`config.mk`:
```
export PLATFORM = asap7
export DESIGN_NAME = mem_access_unit_flat
export DESIGN_NICKNAME = d
export VERILOG_FILES = /design/src/rtl/mem_access_pkg.sv /design/src/rtl/mem_access_if.sv /design/src/rtl/mem_load_align.sv /design/src/rtl/mem_access_unit.sv /design/src/flat_wrapper.sv
export SDC_FILE = /design/constraint.sdc
export NUM_CORES = 1
export LEC_CHECK = 0
export ABC_AREA = 1
export BUFFER_PORTS_ARGS = -buffer_cell BUFx4_ASAP7_75t_R
export CORE_MARGIN = 1
export CORE_UTILIZATION = 55
export CORNER = TC
export CTS_CLUSTER_DIAMETER = 20
export CTS_CLUSTER_SIZE = 20
export DETAILED_ROUTE_END_ITERATION = 7
export PLACE_DENSITY = 0.82
export SYNTH_ARGS = -nofsm -noshare
export SYNTH_HDL_FRONTEND = slang
export SYNTH_SLANG_ARGS = --single-unit
```
`constraint.sdc`:
```
# times in ps, capacitances in fF
create_clock -name clk -period 636 [get_ports clk]
set_clock_uncertainty 10 [all_clocks]
set_input_delay 31.8 -clock clk [delete_from_list [all_inputs] [get_ports clk]]
set_output_delay 31.8 -clock clk [all_outputs]
set_load 5 [all_outputs]
```
`src/rtl/mem_access_pkg.sv`:
```
// mem_access_pkg: shared types for the load/store stage.
// Access size and FSM state encodings.
package mem_access_pkg;

  typedef enum logic [1:0] {
    SZ_BYTE = 2'b00,
    SZ_HALF = 2'b01,
    SZ_WORD = 2'b10
  } mem_size_t;

  typedef enum logic [1:0] {
    IDLE = 2'b00,
    REQ  = 2'b01,
    DONE = 2'b10
  } mac_state_t;

  // Size code 11 is an alias of word.
  function automatic logic [1:0] eff_size(
    input logic [1:0] sz
  );
    return (sz == 2'b11) ? 2'b10 : sz;
  endfunction

endpackage

```
`src/rtl/mem_access_if.sv`:
```
// mem_access_if: request/acknowledge data-memory bus.
// master = load/store unit, slave = memory.
interface mem_access_if #(
  parameter int N = 32
) ();
  localparam int L = N / 8;

  logic         bus_req;
  logic         bus_we;
  logic [N-1:0] bus_addr;
  logic [L-1:0] bus_be;
  logic [N-1:0] bus_wdata;
  logic         bus_ack;
  logic [N-1:0] bus_rdata;

  modport master (
    output bus_req,
    output bus_we,
    output bus_addr,
    output bus_be,
    output bus_wdata,
    input  bus_ack,
    input  bus_rdata
  );

  modport slave (
    input  bus_req,
    input  bus_we,
    input  bus_addr,
    input  bus_be,
    input  bus_wdata,
    output bus_ack,
    output bus_rdata
  );

endinterface

```
`src/rtl/mem_load_align.sv`:
```
// mem_load_align: picks the addressed byte/half from a bus word
// and sign- or zero-extends it. Little-endian lanes.
module mem_load_align
  import mem_access_pkg::*;
#(
  parameter int N = 32,
  localparam int K = $clog2(N / 8)
) (
  input  logic [N-1:0] bus_rdata,
  input  logic [K-1:0] lane,
  input  logic [1:0]   size,
  input  logic         is_unsigned,
  output logic [N-1:0] ext_data
);

  logic [K+2:0] bit_ofs;
  logic [7:0]   b;
  logic [15:0]  h;

  assign bit_ofs = {lane, 3'b000};
  assign b       = bus_rdata[bit_ofs +: 8];
  assign h       = bus_rdata[bit_ofs +: 16];

  always_comb begin
    ext_data = bus_rdata;
    unique case (1'b1)
      size == SZ_BYTE:
        ext_data = {{(N-8){~is_unsigned & b[7]}}, b};
      size == SZ_HALF:
        ext_data = {{(N-16){~is_unsigned & h[15]}}, h};
      default:
        ext_data = bus_rdata;
    endcase
  end

endmodule

```
`src/rtl/mem_access_unit.sv`:
```
// mem_access_unit: load/store stage with one req/ack bus transaction per op.
// Define MEM_ACCESS_SUBWORD_EN for byte/half accesses; otherwise word-only.
module mem_access_unit
  import mem_access_pkg::*;
#(
  parameter int N = 32
) (
  input  logic         clk,
  input  logic         reset,
  input  logic [N-1:0] addr,
  input  logic [N-1:0] write_data,
  input  logic         mem_read,
  input  logic         mem_write,
  input  logic [1:0]   mem_size,
  input  logic         mem_unsigned,
  output logic         stall,
  output logic [N-1:0] read_data,
  output logic         misaligned,
  mem_access_if.master bus
);

  localparam int L = N / 8;
  localparam int K = $clog2(L);

  localparam logic [1:0] ST_IDLE = IDLE;
  localparam logic [1:0] ST_REQ  = REQ;
  localparam logic [1:0] ST_DONE = DONE;

  localparam logic [L-1:0] BE_ALL = '1;

  logic [1:0]   state;
  logic         op;
  logic         aligned;
  logic         go;
  logic         ld_only;
  logic [K-1:0] lane;
  logic [L-1:0] be_n;
  logic [N-1:0] wdata_n;
  logic [N-1:0] ld_data;

  logic         q_req;
  logic         q_we;
  logic [N-1:0] q_addr;
  logic [L-1:0] q_be;
  logic [N-1:0] q_wdata;
  logic         r_rd;
  logic         r_we;

  assign lane    = addr[K-1:0];
  assign op      = mem_read | mem_write;
  assign ld_only = mem_read & ~mem_write;
  assign go      = (state == ST_IDLE) & op & aligned;

  assign stall = ~reset & (go | (state == ST_REQ));
  assign misaligned =
    ~reset & (state == ST_IDLE) & op & ~aligned;

`ifdef MEM_ACCESS_SUBWORD_EN
  localparam logic [L-1:0] BE_ONE = L'(1);
  localparam logic [L-1:0] BE_TWO = L'(3);

  logic [1:0]   sz;
  logic [K-1:0] r_lane;
  logic [1:0]   r_size;
  logic         r_uns;

  assign sz = eff_size(mem_size);

  always_comb begin
    aligned = 1'b1;
    be_n    = BE_ALL;
    wdata_n = write_data;
    unique case (1'b1)
      sz == SZ_BYTE: begin
        be_n    = BE_ONE << lane;
        wdata_n = {L{write_data[7:0]}};
      end
      sz == SZ_HALF: begin
        aligned = ~addr[0];
        be_n    = BE_TWO << lane;
        wdata_n = {(L/2){write_data[15:0]}};
      end
      default: aligned = (lane == '0);
    endcase
  end

  // Formatting info is latched so the CPU may change inputs mid-access.
  always_ff @(posedge clk or posedge reset) begin
    if (reset) begin
      r_lane <= '0;
      r_size <= 2'b10;
      r_uns  <= 1'b0;
    end else if (go) begin
      r_lane <= lane;
      r_size <= sz;
      r_uns  <= mem_unsigned;
    end
  end

  mem_load_align #(
    .N(N)
  ) u_align (
    .bus_rdata  (bus.bus_rdata),
    .lane       (r_lane),
    .size       (r_size),
    .is_unsigned(r_uns),
    .ext_data   (ld_data)
  );
`else
  logic unused_cfg;

  assign unused_cfg = ^{mem_size, mem_unsigned};
  assign aligned    = (lane == '0);
  assign be_n       = BE_ALL;
  assign wdata_n    = write_data;
  assign ld_data    = bus.bus_rdata;
`endif

  always_ff @(posedge clk or posedge reset) begin
    if (reset) begin
      state     <= ST_IDLE;
      q_req     <= 1'b0;
      q_we      <= 1'b0;
      q_addr    <= '0;
      q_be      <= '0;
      q_wdata   <= '0;
      r_rd      <= 1'b0;
      r_we      <= 1'b0;
      read_data <= '0;
    end else begin
      unique case (state)
        ST_IDLE: begin
          if (go) begin
            q_req   <= 1'b1;
            q_we    <= mem_write;
            q_addr  <= {addr[N-1:K], {K{1'b0}}};
            q_be    <= be_n;
            q_wdata <= wdata_n;
            r_rd    <= mem_read;
            r_we    <= mem_write;
            state   <= ST_REQ;
          end else if (op & ~aligned & ld_only) begin
            read_data <= '0;
          end
        end
        ST_REQ: begin
          if (bus.bus_ack) begin
            q_req <= 1'b0;
            if (r_rd) read_data <= r_we ? '0 : ld_data;
            state <= ST_DONE;
          end
        end
        ST_DONE: state <= ST_IDLE;
        default: state <= ST_IDLE;
      endcase
    end
  end

  assign bus.bus_req   = q_req;
  assign bus.bus_we    = q_we;
  assign bus.bus_addr  = q_addr;
  assign bus.bus_be    = q_be;
  assign bus.bus_wdata = q_wdata;

endmodule

```
`src/flat_wrapper.sv`:
```
// flat-port wrapper written by rule: the top's interface ports become plain ports
module mem_access_unit_flat import mem_access_pkg::*;
#(
  parameter int N = 32
)
  (clk, reset, addr, write_data, mem_read, mem_write, mem_size, mem_unsigned, stall, read_data, misaligned, bus_bus_req, bus_bus_we, bus_bus_addr, bus_bus_be, bus_bus_wdata, bus_bus_ack, bus_bus_rdata);
  mem_access_if #(.N(N)) bus_i ();
  input  logic clk;
  input  logic reset;
  input  logic [N-1:0] addr;
  input  logic [N-1:0] write_data;
  input  logic mem_read;
  input  logic mem_write;
  input  logic [1:0] mem_size;
  input  logic mem_unsigned;
  output logic stall;
  output logic [N-1:0] read_data;
  output logic misaligned;
  output wire logic [$bits(bus_i.bus_req)-1:0] bus_bus_req;
  output wire logic [$bits(bus_i.bus_we)-1:0] bus_bus_we;
  output wire logic [$bits(bus_i.bus_addr)-1:0] bus_bus_addr;
  output wire logic [$bits(bus_i.bus_be)-1:0] bus_bus_be;
  output wire logic [$bits(bus_i.bus_wdata)-1:0] bus_bus_wdata;
  input wire logic [$bits(bus_i.bus_ack)-1:0] bus_bus_ack;
  input wire logic [$bits(bus_i.bus_rdata)-1:0] bus_bus_rdata;
  assign bus_bus_req = bus_i.bus_req;
  assign bus_bus_we = bus_i.bus_we;
  assign bus_bus_addr = bus_i.bus_addr;
  assign bus_bus_be = bus_i.bus_be;
  assign bus_bus_wdata = bus_i.bus_wdata;
  assign bus_i.bus_ack = bus_bus_ack;
  assign bus_i.bus_rdata = bus_bus_rdata;
  mem_access_unit #(.N(N)) u_core (.clk(clk), .reset(reset), .addr(addr), .write_data(write_data), .mem_read(mem_read), .mem_write(mem_write), .mem_size(mem_size), .mem_unsigned(mem_unsigned), .stall(stall), .read_data(read_data), .misaligned(misaligned), .bus(bus_i));
endmodule
```
==> flow_summary.toml, run 1 <==
[sta]
setup-tns-final_ps = 0
holdWs_ps = 2.96
finalHoldViolCount = 0
tightest_slew_ps = 245
fmax_mhz = 2360
min_period_ps = 424
rsz0062_at_grt = "false"
slew_headroom_pct = 23.5
setup_viol = 0
fin_crit_sh_pct = 66.7
slew_violations = 0

[clocking]
post-cts-setup-buffers = 0
clkSinkCount = 100
cts_buffer_depth = 2
cts.clk_slew.worst_paths_ps = 28
cts_buffers = 9
h-tree-depth = 3
cts_tree = "built"
clock_latency_ps = 65
cts_root_buf = "BUFx4"

[synthesis]
synth_area_sq_um = 78.0
syn_avg_cell_area_sq_um = 0.134
yosysWarnings = 1
synth-seq-cells = 100
synth_cell_types = 18
ys_seq_area_share_pct = 48.6
synthCells = 582

[placement]
portBuffers = 202
dpl.hpwl_um = 1230
gp_congestion = 0.584

[final_layout]
drive_gt1_share_pct = 36.5
final_cell_mix = "211 x BUFx4, 166 x INVx1, 137 x BUFx2"
n_antenna_cell = 0
fill_cells = 591
layout_commonest_cell = "BUFx4"
syn_to_final_growth_pct = 47.1
final_nets = 1103

[floorplan]
die_x_um = 13.9
fp.dieH_um = 13.9
io_pins = 208
coreArea_sq_um = 138
start_util_pct = 56.6
rows = 43
dieArea_sq_um = 193

[detailed_routing]
drt_pass1_iterations = 4
drc = 0
drt_iter0_drc = 162
wirelength_m2_um = 574
postRouteWirelength_um = 1880
viasPerCell = 5.97
dr_total_vias = 6508
routed-wl-m4_um = 231
routedWlPerCell_um = 1.72
dr_wl_m3_um = 960
ant_nets = 0

[grt]
gr-usage-all-layers_pct = 12.0
grt_pass1_vias = 6398
grt_max_degree = 103
grt_pass1_wl_um = 3000
grt.overflow.total = 0

[pwr]
vdd_ir_drop_max_mv = 3.11
p_per_area_nw_per_um2 = 5240
p_leak_nw = 85.3

[critical_path]
crit_path_end_kind = "register"
crit_type = "reg2reg"
worstSetupStartpointType = "register"
arrival_ps = 459
worstPathRequired_ps = 671
crit_fanout = 102

[run_status]
outcome = "completed"

[flow_run]
max_cap_viol_count = 0

[hold_path]
worstHoldPathType = "in2reg"
-- worst max-delay path, cell delays in order, from the launching register on --
cell         delay [ps]
DFFASRHQNx1          83
AND2x4               33
OA21x2               22
NAND2x2              68
BUFx10               69
NAND2x1              31
OAI21x1              16
-- area by class of cell --
class                      instances  area, sq um  area share, %
clock buffer                      14         1.75           1.52
clock inverter                     2        0.160          0.140
inverter                         168         7.39           6.44
multi-input combinational        275         29.5           25.7
sequential                       100         37.9           33.0
tap                               86         2.51           2.18
tie                              102         4.46           3.89
timing repair buffer             343         31.1           27.1
-- sequential cells by signal, summed over array words and instances (netlist names) --
name	count
u_core.bus.bus_wdata	32
u_core.read_data	32
u_core.bus.bus_addr	30
u_core.state	2
u_core.bus.bus_be	1
u_core.bus.bus_req	1
u_core.bus.bus_we	1
u_core.r_rd	1
-- per-layer routing --
metal | track usage [%] | up-vias | share of wire [%]
M6 | 0 | 0 | 0
M2 | 23.8 | 3443 | 31
M3 | 25.3 | 496 | 51
M4 | 4.84 | 125 | 12
M1 | - | 2442 | -
M7 | 0 | - | 0
M5 | 5.31 | 2 | 6.0
-- path summary, 6_finish.rpt --
path / from / to / slack [ps] / depth (start not counted)
setup / recovery: u_core.state[0]$_DFFE_PP0P_ / u_core.bus.bus_wdata[17]$_DFFE_PP0P_ / 212 / 6
hold / removal: bus_bus_rdata[25] / u_core.read_data[25]$_DFFE_PP0P_ / 3 / 4
setup reg to reg: u_core.state[0]$_DFFE_PP0P_ / u_core.bus.bus_wdata[17]$_DFFE_PP0P_ / 212 / 6
hold reg to reg: u_core.bus.bus_be[0]$_DFFE_PP0P_ / u_core.bus.bus_be[0]$_DFFE_PP0P_ / 46 / 1
max in group asynchronous: reset / u_core.bus.bus_wdata[13]$_DFFE_PP0P_ / 446 / 5
min in group asynchronous: reset / u_core.bus.bus_wdata[2]$_DFFE_PP0P_ / 17 / 4
-- cells in the mapped netlist --
cell type,n,area (sq um)
NAND2x1,100,8.75
AND2x4,1,0.146
AOI21x1,2,0.233
NOR2x2,1,0.146
NAND3x1,32,5.13
NAND2x2,1,0.146
NOR2x1,4,0.350
OAI21x1,99,11.5
BUFx3,12,1.05
OA21x2,2,0.204
TIELOx1,1,0.0437
INVx1,168,7.35
DFFASRHQNx1,100,37.9
BUFx2,21,1.53
AND3x1,33,2.89
BUFx6f,3,0.437
BUFx4f,1,0.117
TIEHIx1,1,0.0437
-- timing repair --
action | CTS | global route
hold endpoints to repair | 95 | 6
gates resized for setup | 0 | 0
hold buffers | 130 | 6
-- through the flow --
step	setup slack [ps]	util [%]	cell area (sq um)	instances	total power, mW
2_1_floorplan	165	-	82.4	682	0.389
3_5_place_dp	237	74.7	103	938	0.475
5_1_grt	210	83.2	115	1090	0.620
3_3_place_gp	244	74.7	103	938	0.472
4_1_cts	230	82.9	114	1084	0.599
6_report	212	83.2	115	1090	0.601
-- kinds of logic (layout without fill, tap and decap cells) --
kind of cell,Yosys count,after routing,share of synthesized area (%)
buf+inv,205,527,13.4
simple gates,172,172,22.5
other cells,2,102,0.112
flops,100,100,48.6
compound gates,103,103,15.4
-- power by group --
group | switching [mW] | total, mW | internal, mW
sequential | 0.0152 | 0.201 | 0.186
clock | 0.0608 | 0.113 | 0.0521
combinational | 0.175 | 0.287 | 0.112
total | 0.251 | 0.601 | 0.350
(Power assumes the default switching activity.)
==> run 2: changes to the inputs <==
--- a/config.mk
+++ b/config.mk
@@ -5,15 +5,15 @@
 export SDC_FILE = /design/constraint.sdc
 export NUM_CORES = 1
 export LEC_CHECK = 0
-export ABC_AREA = 1
+export ABC_AREA = 0
 export BUFFER_PORTS_ARGS = -buffer_cell BUFx4_ASAP7_75t_R
 export CORE_MARGIN = 1
-export CORE_UTILIZATION = 55
+export CORE_UTILIZATION = 50
 export CORNER = TC
 export CTS_CLUSTER_DIAMETER = 20
 export CTS_CLUSTER_SIZE = 20
 export DETAILED_ROUTE_END_ITERATION = 7
-export PLACE_DENSITY = 0.82
+export PLACE_DENSITY = 0.78
 export SYNTH_ARGS = -nofsm -noshare
 export SYNTH_HDL_FRONTEND = slang
 export SYNTH_SLANG_ARGS = --single-unit
==> constraint.sdc (replaced) <==
# times in ps, capacitances in fF
create_clock -name clk -period 435 [get_ports clk]
set_clock_uncertainty 10 [all_clocks]
set_input_delay 21.75 -clock clk [delete_from_list [all_inputs] [get_ports clk]]
set_output_delay 21.75 -clock clk [all_outputs]
set_load 5 [all_outputs]
==> flow_summary.toml, run 2 <==
[detailed_routing]
drt_iter0_drc = 234
dr_wl_m3_um = 792
wirelength_m2_um = 542
viasPerCell = 5.91
ant_nets = 0
routed-wl-m4_um = 254
routedWlPerCell_um = 1.71
dr_total_vias = 5784
postRouteWirelength_um = 1670
drt_pass1_iterations = 4
drc = 0

[final_layout]
drive_gt1_share_pct = 53.9
n_antenna_cell = 0
final_nets = 994
final_area_sq_um = 104
final_cell_mix = "211 x BUFx4, 162 x BUFx2, 101 x INVx1"
syn_to_final_growth_pct = 57.6
layout_commonest_cell = "BUFx4"

[clocking]
cts_root_buf = "BUFx4"
cts_tree = "built"
post-cts-setup-buffers = 0
cts_buffer_depth = 2
clkSinkCount = 100
cts_buffers = 9
h-tree-depth = 3
hold_buffers = 134
clock_latency_ps = 65
cts.clk_slew.worst_paths_ps = 28
cts_resized = 0

[synthesis]
ys_top_cells_by_area = "DFFASRHQNx1 57%, OA21x2 9.7%, NAND2x1 8.6%"
synthDominantCellAreaShare_pct = 57.3
synth_area_leader_cell = "DFFASRHQNx1"
synth_most_common_cell = "INVx1"
synth-seq-cells = 100
synthTopCellsByCount = "102 x INVx1, 100 x DFFASRHQNx1, 65 x NAND2x1"
synth_ff_type = "DFFASRHQNx1"
ys_seq_area_share_pct = 57.3
syn_avg_cell_area_sq_um = 0.149
synth_area_sq_um = 66.2
yosysWarnings = 1
synthCells = 444
synth_cell_types = 19
synth_async_sr_flop_share_pct = 100

[placement]
dpl.hpwl_um = 1080
placed_cell_area_sq_um = 90.7
gp_congestion = 0.573
portBuffers = 202

[grt]
gr-usage-all-layers_pct = 11.1
grt.overflow.total = 0
grt_pass1_vias = 5494
grt_pass1_wl_um = 2600
grt_max_degree = 129

[sta]
rsz0062_at_grt = "false"
fin_crit_sh_pct = 89.7
finalHoldViolCount = 0
setup_viol = 0
slew_violations = 0
fmax_mhz = 2560
setup-tns-final_ps = 0
slew_headroom_pct = 17.1
min_period_ps = 390
tightest_slew_ps = 265

[pwr]
p_leak_nw = 84.4
p_total_mw = 0.903
vdd_ir_drop_max_mv = 3.82
p_per_area_nw_per_um2 = 8650

[floorplan]
rows = 42
fp.dieH_um = 13.5
coreArea_sq_um = 130
io_pins = 208
die_x_um = 13.5
start_util_pct = 51.0
dieArea_sq_um = 182

[critical_path]
slowest_delay_ps = 69
crit_fanout = 128
worstPathRequired_ps = 472
reg2regPathDepth = 5
worst_path_max_delay_cell = "DFFASRHQNx1"
path_cells = "INVx1 -> OR5x1 -> BUFx10 -> NAND2x1 -> OA21x2"
worstSetupStartpointType = "register"
crit_path_end_kind = "register"
arrival_ps = 428
crit_type = "reg2reg"

[flow_run]
max_cap_viol_count = 0

[hold_path]
whs_path_depth = 3
worstHoldPathType = "in2reg"

[run_status]
outcome = "completed"
[run 2: cell types whose count changed in the layout (fill, tap and decap cells not counted), sizes merged]
cell   previous run  this run
AO21              0        33
AND2              1         0
OR5               0         1
NAND3            32         0
OA211             0        34
BUF             357       381
OA21              2        63
NOR2              5         3
OAI21            99         2
INV             170       104
AND3             33         4
AND4              0         1
NAND2           101        65
[run 2: worst paths after layout]
kind                                                      from  slack [ps]                                   end
max in group asynchronous                                reset         255    u_core.bus.bus_addr[8]$_DFFE_PP0P_
worst min-delay path                         bus_bus_rdata[18]           4      u_core.read_data[18]$_DFFE_PP0P_
worst max-delay path               u_core.state[0]$_DFFE_PP0P_          45  u_core.bus.bus_wdata[16]$_DFFE_PP0P_
worst max register to register     u_core.state[0]$_DFFE_PP0P_          45  u_core.bus.bus_wdata[16]$_DFFE_PP0P_
worst min register to register  u_core.bus.bus_req$_DFFE_PP0P_          46        u_core.bus.bus_req$_DFFE_PP0P_
min in group asynchronous                                reset          12      u_core.read_data[13]$_DFFE_PP0P_
[run 2: layout make-up]
type	instances	area [sq um]
inverter	102	4.49
fill	590	25.5
sequential	100	37.9
timing repair buffer	367	32.8
tie	102	4.46
clock buffer	14	1.75
tap	84	2.45
clock inverter	2	0.160
multi-input combinational	208	20.3
[run 2: kinds of logic after synthesis]
group / after synthesis / share of synthesized area, %
AOI/OAI and AO/OA: 134 / 20.8
buffers and inverters: 134 / 11.9
DFF: 100 / 57.3
and+or+nand+nor: 74 / 9.87
other: 2 / 0.132
[run 2: routing by layer]
layer | global-route usage [%] | vias up | share of wire (%)
M1 | - | 2166 | -
M2 | 23.6 | 3015 | 32
M3 | 21.3 | 495 | 47
M4 | 5.90 | 108 | 15
M5 | 4.18 | 0 | 5.0
M6 | 0 | 0 | 0
M7 | 0 | - | 0
[run 2: per-stage QoR]
step	utilization (%)	hold WS [ps]	worst slack, ps	cells
after floorplan	-	8.12	149	544
after global placement	69.8	32.1	121	802
after detailed placement	69.8	33.5	116	802
after CTS	78.8	0.398	111	952
after global routing	80.4	-0.147	70.9	979
final	80.4	3.75	44.9	979
[run 2: critical path, delay by kind of cell (launching register included)]
family	cells	cell delay, ps
AND/OR/NAND/NOR	2	113
AO/OA/AOI/OAI	1	30
buffers and inverters	2	71
flip-flops	1	69
[run 2: power by group]
group          leakage (nW)  internal (mW)  total [mW]  switching, mW
registers              17.5          0.301       0.338         0.0373
clock network          2.41         0.0762       0.163         0.0870
logic                  64.5          0.197       0.401          0.204
==> run 3: changes to the inputs <==
--- a/config.mk
+++ b/config.mk
@@ -14,6 +14,7 @@
 export CTS_CLUSTER_SIZE = 20
 export DETAILED_ROUTE_END_ITERATION = 7
 export PLACE_DENSITY = 0.78
+export RECOVER_POWER = 25
 export SYNTH_ARGS = -nofsm -noshare
 export SYNTH_HDL_FRONTEND = slang
 export SYNTH_SLANG_ARGS = --single-unit
==> flow_summary.toml, run 3 (same netlist as run 2, synthesis figures left out) <==
[sta]
slew_violations = 0
slew_headroom_pct = 1.15
setup-tns-final_ps = 0
tightest_slew_ps = 316
fmax_mhz = 2570
min_period_ps = 390
finalHoldViolCount = 0
fin_crit_sh_pct = 89.6
setup_viol = 0
rsz0062_at_grt = "false"

[clocking]
cts_tree = "built"
clkSinkCount = 100
cts_root_buf = "BUFx4"
h-tree-depth = 3
cts_buffers = 9
clock_latency_ps = 65
cts_buffer_depth = 2
post-cts-setup-buffers = 0
cts_resized = 0
hold_buffers = 134
cts.clk_slew.worst_paths_ps = 28

[flow_run]
max_cap_viol_count = 0

[critical_path]
crit_fanout = 128
worstPathRequired_ps = 473
crit_path_end_kind = "register"
crit_type = "reg2reg"
worstSetupStartpointType = "register"
arrival_ps = 427

[detailed_routing]
routedWlPerCell_um = 1.71
drt_pass1_iterations = 3
postRouteWirelength_um = 1670
viasPerCell = 5.91
drt_iter0_drc = 235
dr_total_vias = 5782
drc = 0
ant_nets = 0

[grt]
grt_pass1_vias = 5494
grt_util_m4_pct = 5.90
use_m2_pct = 23.6
grt_max_degree = 129
gr-usage-all-layers_pct = 11.1
grt.overflow.total = 0
grt_pass1_wl_um = 2600
grtUsagem3_pct = 21.3
top_usage_layer = "M2"

[floorplan]
rows = 42
fp.dieH_um = 13.5
start_util_pct = 51.0
coreArea_sq_um = 130
io_pins = 208
die_x_um = 13.5
dieArea_sq_um = 182

[placement]
dpl.hpwl_um = 1080
gp_congestion = 0.573
portBuffers = 202

[pwr]
p_per_area_nw_per_um2 = 8660
p_leak_nw = 84.3
vdd_ir_drop_max_mv = 3.82
p_total_mw = 0.903

[final_layout]
final_cell_mix = "211 x BUFx4, 163 x BUFx2, 102 x INVx1"
n_antenna_cell = 0
syn_to_final_growth_pct = 57.6
drive_gt1_share_pct = 53.7
layout_commonest_cell = "BUFx4"
final_nets = 994

[run_status]
outcome = "completed"

[hold_path]
worstHoldPathType = "in2reg"
-- run 3: layout make-up --
type                    count  area, sq um
clock inverters             2        0.160
well taps                  84         2.45
fillers                   592         25.5
repair buffers            367         32.8
inverters                 102         4.46
tie cells                 102         4.46
clock buffers              14         1.75
flip-flops and latches    100         37.9
multi-input cells         208         20.3
-- run 3: final timing paths --
check | startpoint | endpoint | slack [ps] | depth (start not counted)
min in group asynchronous | reset | u_core.read_data[11]$_DFFE_PP0P_ | 70 | 4
worst min-delay path | bus_bus_rdata[18] | u_core.read_data[18]$_DFFE_PP0P_ | 4 | 3
worst max register to register | u_core.state[0]$_DFFE_PP0P_ | u_core.bus.bus_wdata[16]$_DFFE_PP0P_ | 45 | 5
worst min register to register | u_core.bus.bus_req$_DFFE_PP0P_ | u_core.bus.bus_req$_DFFE_PP0P_ | 46 | 1
max in group asynchronous | reset | u_core.bus.bus_addr[8]$_DFFE_PP0P_ | 117 | 5
worst max-delay path | u_core.state[0]$_DFFE_PP0P_ | u_core.bus.bus_wdata[16]$_DFFE_PP0P_ | 45 | 5
-- run 3: power breakdown --
| part | switching (mW) | internal [mW] | total (mW) |
|---|---|---|---|
| Sequential | 0.0373 | 0.301 | 0.338 |
| Clock | 0.0871 | 0.0762 | 0.163 |
| Combinational | 0.204 | 0.197 | 0.401 |
-- run 3: per-layer routing --
layer  vias to the layer above  wire [um]
M7                           -          0
M6                           0          0
M5                           0         84
M4                         108        254
M3                         496        792
M2                        3012        542
M1                        2166          -
-- run 3: worst max-delay path, cell delays in order, from the launching register on --
cell and delay, ps:
DFFASRHQNx1 69, INVx1 26, OR5x1 62, BUFx10 45
NAND2x1 51, OA21x2 30
-- run 3: per-stage QoR --
step                util (%)  hold slack, ps  area [sq um]  instances  setup slack (ps)
floorplan                  -            8.12          70.6        544               149
global placement        69.8            32.1          90.7        802               121
detailed placement      69.8            33.5          90.7        802               116
CTS                     78.8           0.398           102        952               111
global route            80.3          -0.147           104        979              59.9
finish                  80.3            3.72           104        979              45.3
